**src/rtl/sobel_3x3_8bit.sv**
```systemverilog
// 3x3 Sobel |Gx|+|Gy| edge detector; define SOBEL_MAG_OUT_EN for saturated magnitude output.
// Latency 4 clk, 1 pixel/clk, no backpressure; threshold latched at pixel (0,0) of each frame.
module sobel_3x3_8bit #(
  parameter logic [11:0] H_DISP     = 12'd480,
  parameter logic [11:0] V_DISP     = 12'd272,
  parameter logic [7:0]  THRESH_RST = 8'd128
) (
  input  logic       clk,
  input  logic       rst_n,
  input  logic       matrix_vld,
  input  logic [7:0] matrix_11,
  input  logic [7:0] matrix_12,
  input  logic [7:0] matrix_13,
  input  logic [7:0] matrix_21,
  input  logic [7:0] matrix_22,
  input  logic [7:0] matrix_23,
  input  logic [7:0] matrix_31,
  input  logic [7:0] matrix_32,
  input  logic [7:0] matrix_33,
  input  logic [7:0] threshold,
  output logic       dout_vld,
  output logic [7:0] dout,
  output logic       dout_sof,
  output logic       dout_eol
);

  logic [11:0] cnt_col_q, cnt_col_d, cnt_row_q, cnt_row_d;
  logic [7:0]  thr_q, thr_d;
  logic        sof_in, eol_in, col_last;
  logic [7:0]  thr_eff;

  logic [9:0]  gx_p_q, gx_p_d, gx_n_q, gx_n_d, gy_p_q, gy_p_d, gy_n_q, gy_n_d;
  logic [9:0]  abs_gx_q, abs_gx_d, abs_gy_q, abs_gy_d;
  logic [10:0] mag_q, mag_d;
  logic [7:0]  dout_q, dout_d;
  logic [7:0]  thr1_q, thr2_q, thr3_q;
  logic [3:0]  vld_sr_q, vld_sr_d, sof_sr_q, sof_sr_d, eol_sr_q, eol_sr_d;

  // The threshold travels with every pixel so the first pixel of a frame
  // already sees the value sampled for it, whatever the frame size.
  always_comb begin
    cnt_col_d = cnt_col_q;
    cnt_row_d = cnt_row_q;
    thr_d     = thr_q;
    col_last  = (cnt_col_q == H_DISP - 12'd1);
    sof_in    = matrix_vld && (cnt_col_q == 12'd0) && (cnt_row_q == 12'd0);
    eol_in    = matrix_vld && col_last;
    thr_eff   = sof_in ? threshold : thr_q;
    if (matrix_vld) begin
      if (sof_in) thr_d = threshold;
      if (col_last) begin
        cnt_col_d = 12'd0;
        cnt_row_d = (cnt_row_q == V_DISP - 12'd1) ? 12'd0 : cnt_row_q + 12'd1;
      end else begin
        cnt_col_d = cnt_col_q + 12'd1;
      end
    end

    gx_p_d = {2'b0, matrix_13} + {1'b0, matrix_23, 1'b0} + {2'b0, matrix_33};
    gx_n_d = {2'b0, matrix_11} + {1'b0, matrix_21, 1'b0} + {2'b0, matrix_31};
    gy_p_d = {2'b0, matrix_31} + {1'b0, matrix_32, 1'b0} + {2'b0, matrix_33};
    gy_n_d = {2'b0, matrix_11} + {1'b0, matrix_12, 1'b0} + {2'b0, matrix_13};

    abs_gx_d = (gx_p_q >= gx_n_q) ? gx_p_q - gx_n_q : gx_n_q - gx_p_q;
    abs_gy_d = (gy_p_q >= gy_n_q) ? gy_p_q - gy_n_q : gy_n_q - gy_p_q;
    mag_d    = {1'b0, abs_gx_q} + {1'b0, abs_gy_q};

`ifdef SOBEL_MAG_OUT_EN
    dout_d = (mag_q > 11'd255) ? 8'hFF : mag_q[7:0];
`else
    dout_d = (mag_q > {3'b0, thr3_q}) ? 8'hFF : 8'h00;
`endif

    vld_sr_d = {vld_sr_q[2:0], matrix_vld};
    sof_sr_d = {sof_sr_q[2:0], sof_in};
    eol_sr_d = {eol_sr_q[2:0], eol_in};
  end

  always_ff @(posedge clk or negedge rst_n) begin
    if (!rst_n) begin
      cnt_col_q <= 12'd0;
      cnt_row_q <= 12'd0;
      thr_q     <= THRESH_RST;
      gx_p_q    <= 10'd0;
      gx_n_q    <= 10'd0;
      gy_p_q    <= 10'd0;
      gy_n_q    <= 10'd0;
      abs_gx_q  <= 10'd0;
      abs_gy_q  <= 10'd0;
      mag_q     <= 11'd0;
      dout_q    <= 8'd0;
      thr1_q    <= 8'd0;
      thr2_q    <= 8'd0;
      thr3_q    <= 8'd0;
      vld_sr_q  <= 4'd0;
      sof_sr_q  <= 4'd0;
      eol_sr_q  <= 4'd0;
    end else begin
      cnt_col_q <= cnt_col_d;
      cnt_row_q <= cnt_row_d;
      thr_q     <= thr_d;
      gx_p_q    <= gx_p_d;
      gx_n_q    <= gx_n_d;
      gy_p_q    <= gy_p_d;
      gy_n_q    <= gy_n_d;
      abs_gx_q  <= abs_gx_d;
      abs_gy_q  <= abs_gy_d;
      mag_q     <= mag_d;
      dout_q    <= dout_d;
      thr1_q    <= thr_eff;
      thr2_q    <= thr1_q;
      thr3_q    <= thr2_q;
      vld_sr_q  <= vld_sr_d;
      sof_sr_q  <= sof_sr_d;
      eol_sr_q  <= eol_sr_d;
    end
  end

  assign dout     = dout_q;
  assign dout_vld = vld_sr_q[3];
  assign dout_sof = sof_sr_q[3];
  assign dout_eol = eol_sr_q[3];

endmodule
```
**config.mk**
```make
export PLATFORM = asap7
export DESIGN_NAME = sobel_3x3_8bit
export DESIGN_NICKNAME = d
export VERILOG_FILES = /design/src/rtl/sobel_3x3_8bit.sv
export SDC_FILE = /design/constraint.sdc
export NUM_CORES = 1
export LEC_CHECK = 0
export ABC_AREA = 1
export BUFFER_PORTS_ARGS = -buffer_cell BUFx2_ASAP7_75t_R
export CORE_MARGIN = 2
export CORE_UTILIZATION = 35
export CORNER = WC
export CTS_CLUSTER_DIAMETER = 5
export DETAILED_ROUTE_END_ITERATION = 12
export PLACE_DENSITY = 0.58
export SLEW_MARGIN = 15
export SYNTH_ARGS = -nofsm -noshare
export SYNTH_HDL_FRONTEND = slang
export SYNTH_SLANG_ARGS = --single-unit
export TNS_END_PERCENT = 5
```
**constraint.sdc**
```tcl
# times in ps, capacitances in fF
create_clock -name clk -period 1070 [get_ports clk]
set_input_delay 107 -clock clk [delete_from_list [all_inputs] [get_ports clk]]
set_output_delay 107 -clock clk [all_outputs]
set_load 5 [all_outputs]
```
==> summary.md, run 1 <==
| Metric | Value |
|---|---|
| Status | finished, final reports clean |
| Routed WL | around 2.5 mm |
| Drt drc | 0 |
| Seq cells post-synth | between 100 and 150 |
| Cells after DPL | approximately 1500 |
| Peak VDD IR | 1.46 mV |
| Yosys top cell by area | DFFASRHQNx1 |
| Slew Viols, Final | 0 |
| Final setup margin | 479 ps |
| Final ANT Viol Nets | 0 |
| Total track usage | 5.36% |
| Rel. slew slack | around a quarter |
| Setup TNS Final | 0 ps |
| Fin crit period | 591 ps |
| CTS tree | done |
| Setup crit end kind | register |
| Max-cap violations | 0 |
| Worst path arrival time | 686 ps |
| Slew at the pin with the worst max-slew slack | between 200 and 250 ps |
| RSZ-0062 raised after global routing | false |
| Routed length per instance | 1.67 um |
| DPL Wire Length | 2.13 mm |
| DR vias | 8972 |
| Global route overflow | 0 |
| DIE AREA | around 600 um2 |
| DR iter-0 viols | between 150 and 200 |
| Share of post-route cells with drive strength above 1 | 23.3% |
| Post-synthesis cell count | 1102 |
| Clock latency on the worst-skew pair | approximately 130 ps |
| Leak Pwr | between 1000 and 1500 nW |
| Area of the multi-input gates | 81.6 um2 |
| CTS Buf Count | 17 |
| Longest Clk Path Bufs | 2 |
| Worst setup path class | reg2reg |
| Nets | around 1500 |
| Initial cell density of the core | 35.4% |
| Sequential fraction of the synthesis area | 36.4% |
| P&R area growth vs syn | 15.7% |
| CTS clk-pin slew, worst paths | 25 ps |
| CTS Sinks | 140 |
| Worst-path cell chain | XOR2x2 -> NOR2x2 -> AOI21x1 -> OAI21x1 -> BUFx2 -> NOR2x2 -> AOI21x1 -> XOR2x2 |
| Setup crit start | gx_p_q[5] |
| Finished layout cell area | 169 um2 |
| Syn avg cell area | 0.132 um2 |
| Hold crit path type | in2async |
| Slowest stage delay, CP | between 100 and 150 ps |
| Row count | 75 |
| CTS Root Cell | BUFx4 |
| Synth cell types | 35 |
| Post-Layout Cell Count | 1500 |
| Htree depth | 4 |
| Max Fclk | 1690 MHz |
| Diodes inserted | 0 |
| Post-synth top area share | 36.4% |
| Setup Skew | 10.2 ps |
| Final number of setup-violating endpoints | 0 |
| Worst EP required | 1165 ps |
| Ports | 94 |
| # fillers | about 2100 |
| Top area cells in the synthesized netlist | DFFASRHQNx1 (36%), NAND2x1 (8.3%), XOR2x2 (8.0%) |
| Worst path slowest cell | DFFASRHQNx1 |
| DIE HEIGHT | ~24 um |
| First drt pass iteration count | 4 |
| Hold Fails Final Rpt | 0 |
| Syn. warnings | 1 |
| Input/output buffers | 85 |
| Leading cell type in the layout, fill and taps excluded | INVx1 |
| Type of origin of the critical path | register |
| Post-Synthesis Cell Area | 146 um2 |
| Critical path peak fanout | 17 |
| Number of global-route vias before repair | 8562 |
| Most frequent cells in the layout | INVx1 (219), DFFASRHQNx1 (140), TIEHIx1 (140) |
| Largest net degree at the start of global routing | 75 |
| First-pass GRT wire length | 4.17 mm |
| PD cells | between 4000 and 5000 nW/um2 |
| Post-CTS Setup Bufs | 0 |
| Total Power | 0.741 mW |
| Placement Setup Slack | 464 ps |
| Vias per cell | between 5 and 6 |
| RR Startpoint | gx_p_q[5] |
| GP Congestion | around 0.59 |
| FF/Latch Area | 53.1 um2 |
| Area post-placement | around 160 um2 |
| Die W | approximately 24 um |
| Core Region | 412 um2 |
| Period utilisation layout | around 55% |
==> metal layers <==
layer	GRT usage, %	part of all wire, %	routed length [um]	up-vias
M7	0	0	0	-
M6	0	0	0	0
M5	1.72	2.9	73	0
M4	2.14	8.1	204	50
M3	10.7	50	1240	266
M2	11.7	39	987	5005
M1	-	-	-	3651
==> final timing paths <==
kind	endpoint	slack [ps]	cells after the start
setup / recovery	abs_gx_q[8]	479	8
hold / removal	eol_sr_q[3]	11	2
setup reg to reg	abs_gx_q[8]	479	8
hold reg to reg	thr3_q[2]	61	1
max in group asynchronous	gx_n_q[0]	836	3
min in group clk	thr_q[1]	18	3
==> cell usage after synthesis (all sizes together) <==
cell,instances
AND2,36
AND3,22
AND4,4
AND5,1
AO21,47
AO22,4
AO221,4
AOI21,79
AOI211,3
AOI22,1
BUF,16
DFFASRHQN,140
FA,33
INV,224
MAJ,8
NAND2,144
NAND3,5
NOR2,128
NOR3,3
OA21,15
OA211,3
OA22,3
OAI21,77
OR2,8
OR3,2
OR5,1
TIEHI,1
XNOR2,17
XOR2,73
==> report_power, final <==
part           leakage [nW]  internal [mW]  switching, mW
Combinational           983          0.182          0.257
Clock                   102         0.0642         0.0564
Sequential              367          0.155         0.0252
Total                  1450          0.401          0.339
==> cell type report <==
class                           instances  share of cell area, %
Clock buffer                           19                   2.22
Clock inverter                         13                   1.73
Inverter                              224                   5.85
Multi-Input combinational cell        721                   48.3
Sequential cell                       140                   31.4
Tap cell                              150                   2.59
Tie cell                              140                   3.63
Timing Repair Buffer                   93                   4.23
==> per-stage QoR <==
| stage | utilization, % | hold slack, ps |
|---|---|---|
| 6_report | 41.0 | 10.6 |
| 3_3_place_gp | 39.2 | 67.5 |
| 3_5_place_dp | 39.2 | 67.8 |
| 4_1_cts | 40.8 | 12.0 |
| 5_1_grt | 41.0 | 9.08 |
| 2_1_floorplan | - | 64.2 |
==> sequential cells by signal, indices dropped and copies added, names as in the netlist <==
signal / flops
mag_q: 11
abs_gx_q: 10
cnt_col_q: 12
dout: 1
gy_p_q: 10
thr2_q: 8
vld_sr_q: 4
cnt_row_q: 12
gx_p_q: 10
gy_n_q: 10
gx_n_q: 10
thr3_q: 8
eol_sr_q: 4
thr_q: 8
abs_gy_q: 10
sof_sr_q: 4
thr1_q: 8
==> kinds of logic after synthesis <==
group           count (synthesis)  share of synthesized area (%)
fa+ha+maj                      41                           5.34
buf+inv                       240                           7.69
other cells                     1                         0.0300
compound gates                236                           18.1
flops                         140                           36.4
xor+xnor                       90                           9.89
simple gates                  354                           22.6
==> critical path: cells and delay by family (launching register included) <==
kind	cells	cell delay, ps
compound gates	3	95
xor+xnor	2	141
buf+inv	1	73
flops	1	119
simple gates	2	123
==> what timing repair did <==
action                                 4_1_cts  5_1_grt
setup endpoints to repair                    0        0
resized for setup                            0        0
hold buffers                                 2        0
endpoints found under the hold margin        8        0
(Power assumes the default switching activity.)
==> run 2: changes to the inputs <==
--- a/config.mk
+++ b/config.mk
@@ -12,7 +12,7 @@
 export CORNER = WC
 export CTS_CLUSTER_DIAMETER = 5
 export DETAILED_ROUTE_END_ITERATION = 12
-export PLACE_DENSITY = 0.58
+export PLACE_DENSITY = 0.59
 export SLEW_MARGIN = 15
 export SYNTH_ARGS = -nofsm -noshare
 export SYNTH_HDL_FRONTEND = slang
==> constraint.sdc (replaced) <==
# times in ps, capacitances in fF
create_clock -name clk -period 495 [get_ports clk]
set_input_delay 49.5 -clock clk [delete_from_list [all_inputs] [get_ports clk]]
set_output_delay 49.5 -clock clk [all_outputs]
set_load 5 [all_outputs]
==> run 2 against run 1 <==
- non-clock buffer count is 88 higher
- highest routed layer unchanged
- critical endpoint is now abs_gy_q[8]
- fmax is 23% higher
- largest cell class unchanged
- power is 120% higher
- combinational power is 130% higher
==> summary.md, run 2 (same netlist as run 1, synthesis figures left out) <==
| Metric | Value |
|---|---|
| Status | finished, final reports clean |
| Initial cell density of the core | between 30% and 40% |
| Hold Fails Final Rpt | 0 |
| Setup crit end kind | register |
| Placement Setup Slack | -17.7 ps |
| CTS Root Cell | BUFx4 |
| Slowest stage delay, CP | 117 ps |
| Worst path slowest cell | DFFASRHQNx1 |
| Worst EP required | 589 ps |
| P&R area growth vs syn | 20.2% |
| Fin crit period | between 400 and 500 ps |
| First drt pass iteration count | 3 |
| Slew at the pin with the worst max-slew slack | between 150 and 200 ps |
| DIE HEIGHT | 24.4 um |
| Drt drc | 0 |
| Row count | between 70 and 80 |
| DR iter-0 viols | ~220 |
| Slew Viols, Final | 0 |
| Peak VDD IR | 3.16 mV |
| Rel. slew slack | roughly 45% |
| Kind of cell adding the most delay to the critical path | simple AND/OR/NAND/NOR gates |
| Final number of setup-violating endpoints | 0 |
| Number of global-route vias before repair | roughly 8900 |
| Clock latency on the worst-skew pair | 128 ps |
| Finished layout cell area | roughly 180 um2 |
| Area post-placement | around 170 um2 |
| Worst setup path class | reg2reg |
| Most frequent cells in the layout | INVx1 (218), BUFx2 (166), DFFASRHQNx1 (140), TIEHIx1 (140), NAND2x1 (138) |
| DPL Wire Length | 2.17 mm |
| GP Congestion | 0.581 |
| Post-Layout Cell Count | 1588 |
| Input/output buffers | 85 |
| Final ANT Viol Nets | 0 |
| Core Region | 412 um2 |
| Die W | 24.4 um |
| Crit path buf inv count | 1 |
| Critical path peak fanout | 11 |
| Period utilisation layout | 96.7% |
| Setup Skew | between 9 and 10 ps |
| DR vias | 9306 |
| Diodes inserted | 0 |
| Largest net degree at the start of global routing | 66 |
| Total track usage | 5.51% |
| Cells after DPL | 1510 |
| Ports | 94 |
| CTS tree | done |
| Routed WL | 2.57 mm |
| Htree depth | 4 |
| Routed length per instance | 1.62 um |
| Biggest regs | cnt_col_q (12), cnt_row_q (12), mag_q (11) |
| Type of origin of the critical path | register |
| Total Power | 1.67 mW |
| Worst Hold Slack | 9.08 ps |
| RSZ-0062 raised after global routing | true |
| Max Fclk | 2090 MHz |
| CTS Buf Count | 17 |
| DIE AREA | 596 um2 |
| Global route overflow | 0 |
| CTS clk-pin slew, worst paths | 24 ps |
| First-pass GRT wire length | 4.29 mm |
| Share of post-route cells with drive strength above 1 | 28.0% |
| Vias per cell | roughly 5.9 |
| Max-cap violations | 0 |
| Leading cell type in the layout, fill and taps excluded | INVx1 |
| Worst path arrival time | between 500 and 600 ps |
| Longest Clk Path Bufs | 2 |
| CTS Sinks | 140 |
| Nets | 1541 |
| Worst-path cell chain | XOR2x2 -> NOR2x1 -> NAND2x2 -> NOR2x1 -> NAND2x1 -> NAND2x1 -> BUFx6f -> NAND2x1 -> AOI21x1 -> NOR2x1 |
| Leak Pwr | 1570 nW |
| Final setup margin | 16.2 ps |
| Hold crit path type | in2reg |
| PD cells | approximately 9500 nW/um2 |
run 2: metrics by stage:
| stage | setup TNS [ps] | util, % |
|---|---|---|
| finish | 0 | 42.6 |
| global route | -1.59 | 42.6 |
| CTS | 0 | 42.4 |
| detailed placement | -28.6 | 40.1 |
| global placement | -25.8 | 40.1 |
| floorplan | 0 | - |
run 2: path summary, 6_finish.rpt:
check | start | end | slack (ps) | cells past startpoint
max in group asynchronous | rst_n | thr_q[7] | 370 | 5
min in group asynchronous | rst_n | eol_sr_q[3] | 26 | 5
hold reg to reg | thr1_q[7] | thr2_q[7] | 59 | 1
setup / recovery | gy_p_q[3] | abs_gy_q[8] | 16 | 10
hold / removal | matrix_11[0] | gy_n_q[1] | 9 | 4
setup reg to reg | gy_p_q[3] | abs_gy_q[8] | 16 | 10
run 2: cell type report:
| cell class | instances | area, um2 |
|---|---|---|
| Tap cell | 150 | 4.37 |
| Tie cell | 140 | 6.12 |
| Fill cell | 2132 | 237 |
| Multi-Input combinational cell | 721 | 81.6 |
| Sequential cell | 140 | 53.1 |
| Timing Repair Buffer | 181 | 14.1 |
| Clock inverter | 11 | 2.16 |
| Inverter | 224 | 9.89 |
| Clock buffer | 21 | 4.16 |
run 2: routing by layer:
layer / track usage (%) / vias up / routed length [um]
M7: 0 / - / 0
M6: 0 / 0 / 0
M5: 1.17 / 0 / 50
M4: 2.22 / 45 / 200
M3: 11.5 / 289 / 1320
M2: 11.9 / 5144 / 998
M1: - / 3828 / -
run 2: worst register-to-register path, delay by kind of cell, from the launching register on:
kind	cells	stage delay, ps
buffers and inverters	1	38
AND/OR/NAND/NOR	7	195
flip-flops	1	117
XOR/XNOR	1	77
AO/OA/AOI/OAI	1	18
run 2: timing repair:
| item | 4_1_cts | 5_1_grt |
|---|---|---|
| setup buffers | 0 | 5 |
| hold buffers | 39 | 2 |
| endpoints found under the setup margin | 0 | 13 |
| hold endpoints to repair | 97 | 3 |
run 2: power by group:
part           total, mW  switching (mW)  internal, mW
registers          0.383          0.0481         0.335
logic               1.01           0.576         0.434
clock network      0.270           0.119         0.151
total               1.67           0.744         0.920
==> run 3: changes to the inputs <==
--- a/config.mk
+++ b/config.mk
@@ -7,6 +7,7 @@
 export LEC_CHECK = 0
 export ABC_AREA = 1
 export BUFFER_PORTS_ARGS = -buffer_cell BUFx2_ASAP7_75t_R
+export CORE_ASPECT_RATIO = 1.25
 export CORE_MARGIN = 2
 export CORE_UTILIZATION = 35
 export CORNER = WC
==> run 3 against run 2 <==
- routed wire length down 1.1%
- largest cell class unchanged
- highest routed layer unchanged
- utilization is 0.96 points higher
- non-clock buffer count fell by 3
==> summary.md, run 3 (same netlist as run 1, synthesis figures left out) <==
| Metric | Value |
|---|---|
| Htree depth | 4 |
| # fillers | 2135 |
| Drt drc | 0 |
| Final ANT Viol Nets | 0 |
| Initial cell density of the core | between 30% and 40% |
| Reg2Reg Depth | 11 |
| Most frequent cells in the layout | INVx1 (219), BUFx2 (165), DFFASRHQNx1 (140), TIEHIx1 (140), NAND2x1 (138) |
| Placement Setup Slack | -13.2 ps |
| Slowest stage delay, CP | 105 ps |
| Worst-path cell chain | BUFx2 -> INVx1 -> NAND2x1 -> AOI21x1 -> AOI21x1 -> OAI21x1 -> NOR2x2 -> BUFx3 -> NAND2x1 -> AOI21x1 -> NOR2x1 |
| Total Power | 1.73 mW |
| Slew Viols, Final | 0 |
| Peak VDD IR | 3.21 mV |
| Slew at the pin with the worst max-slew slack | 179 ps |
| Total track usage | 5.37% |
| Global route overflow | 0 |
| Status | finished, final reports clean |
| CTS Root Cell | BUFx8 |
| DR iter-0 viols | 152 |
| Leading cell type in the layout, fill and taps excluded | INVx1 |
| Number of global-route vias before repair | 9005 |
| R2R Setup Slk | 14 ps |
| M3 wire length | 1.37 mm |
| Hold crit path type | in2reg |
| Hold depth | 4 |
| Period utilisation layout | a little over nine tenths |
| Share of post-route cells with drive strength above 1 | 27.8% |
| Core Region | 408 um2 |
| Routed length per instance | 1.59 um |
| Input/output buffers | 85 |
| Ports | 94 |
| Flop pwr share | 22.2% |
| Setup TNS Final | 0 ps |
| Diodes inserted | 0 |
| First drt pass iteration count | 4 |
| Setup crit end kind | register |
| Max-cap violations | 0 |
| Nets | about 1500 |
| M2 WL | 896 um |
| DR vias | slightly above 9000 |
| Worst path arrival time | 559 ps |
| CTS Buf Count | 17 |
| Critical path peak fanout | 11 |
| Largest net degree at the start of global routing | 64 |
| P_int | 0.967 mW |
| Worst setup path class | reg2reg |
| Final setup margin | 13.9 ps |
| CTS Sinks | 140 |
| Routed WL | 2.54 mm |
| CTS tree | done |
| DPL Wire Length | 2.19 mm |
| Clock latency on the worst-skew pair | 115 ps |
| P&R area growth vs syn | 21.6% |
| Longest Clk Path Bufs | 2 |
| Biggest regs | cnt_col_q (12), cnt_row_q (12), mag_q (11) |
| Row count | between 80 and 90 |
| Finished layout cell area | roughly 180 um2 |
| GP Congestion | 0.616 |
| M4 Routed Length | 193 um |
| PD cells | roughly 10000 nW/um2 |
| DIE AREA | 597 um2 |
| Fin crit period | 481 ps |
| Hold Fails Final Rpt | 0 |
| Worst path slowest cell | DFFASRHQNx1 |
| Clock share of power | 19.5% |
| Leak Pwr | 1590 nW |
| Worst EP required | 573 ps |
| Type of origin of the critical path | register |
| Logic pwr share | 58.3% |
| Most used cell along the critical path | AOI21x1 |
| CTS clk-pin slew, worst paths | roughly 20 ps |
| Vias per cell | 5.78 |
| First-pass GRT wire length | 4.26 mm |
| DIE HEIGHT | 26.8 um |
| Max Fclk | between 2000 and 2500 MHz |
| Worst Hold Slack | ~4.0 ps |
| Rel. slew slack | 44.2% |
| Switching Fraction | 43.9% |
| Area post-placement | 165 um2 |
| Setup Skew | 10.4 ps |
| Final number of setup-violating endpoints | 0 |
| Die W | 22.3 um |
| NetSw | 0.758 mW |
| RSZ-0062 raised after global routing | true |
[run 3: final cells by class]
class	count	area, um2	area share (%)
multi-input cells	721	81.6	46.0
flip-flops and latches	140	53.1	29.9
repair buffers	178	13.5	7.62
inverters	224	9.87	5.56
tie cells	140	6.12	3.45
clock buffers	17	5.31	2.99
well taps	166	4.84	2.73
clock inverters	15	3.16	1.78
[run 3: what timing repair did]
| item | in CTS | in global routing |
|---|---|---|
| endpoints found under the hold margin | 89 | 1 |
| endpoints found under the setup margin | 0 | 14 |
| hold buffers | 29 | 1 |
| setup buffers | 0 | 18 |
[run 3: power by group through the flow]
| stage | registers [mW] | clock network [mW] | logic, mW |
|---|---|---|---|
| 2_1_floorplan | 0.388 | 0 | 0.870 |
| 4_1_cts | 0.386 | 0.344 | 0.997 |
| 6_report | 0.383 | 0.337 | 1.01 |
| 3_3_place_gp | 0.390 | 0 | 0.984 |
| 5_1_grt | 0.388 | 0.354 | 1.07 |
| 3_5_place_dp | 0.391 | 0 | 0.993 |
[run 3: final timing paths]
check / from / end
max in group asynchronous: rst_n / thr1_q[6]
min in group asynchronous: rst_n / thr_q[7]
max reg2reg: gy_p_q[4] / abs_gy_q[4]
max: gy_p_q[4] / abs_gy_q[4]
min: threshold[1] / thr_q[1]
min reg2reg: thr1_q[3] / thr2_q[3]
[run 3: layer usage]
metal | up-vias | share of wire, % | global-route usage, %
M6 | 0 | 0 | 0
M3 | 282 | 54 | 11.6
M2 | 5096 | 35 | 10.3
M5 | 0 | 3.3 | 1.90
M7 | - | 0 | 0
M1 | 3822 | - | -
M4 | 58 | 7.6 | 2.18
[run 3: worst max-delay path: cells and delay by family, from the launching register on]
kind / cells / cell delay [ps]
flip-flops: 1 / 105
buffers and inverters: 3 / 112
AO/OA/AOI/OAI: 4 / 117
AND/OR/NAND/NOR: 4 / 107
[run 3: metrics by stage]
stage,cells,utilization (%)
2_1_floorplan,1241,-
3_3_place_gp,1521,40.5
3_5_place_dp,1521,40.5
4_1_cts,1582,43.2
5_1_grt,1601,43.5
6_report,1601,43.5
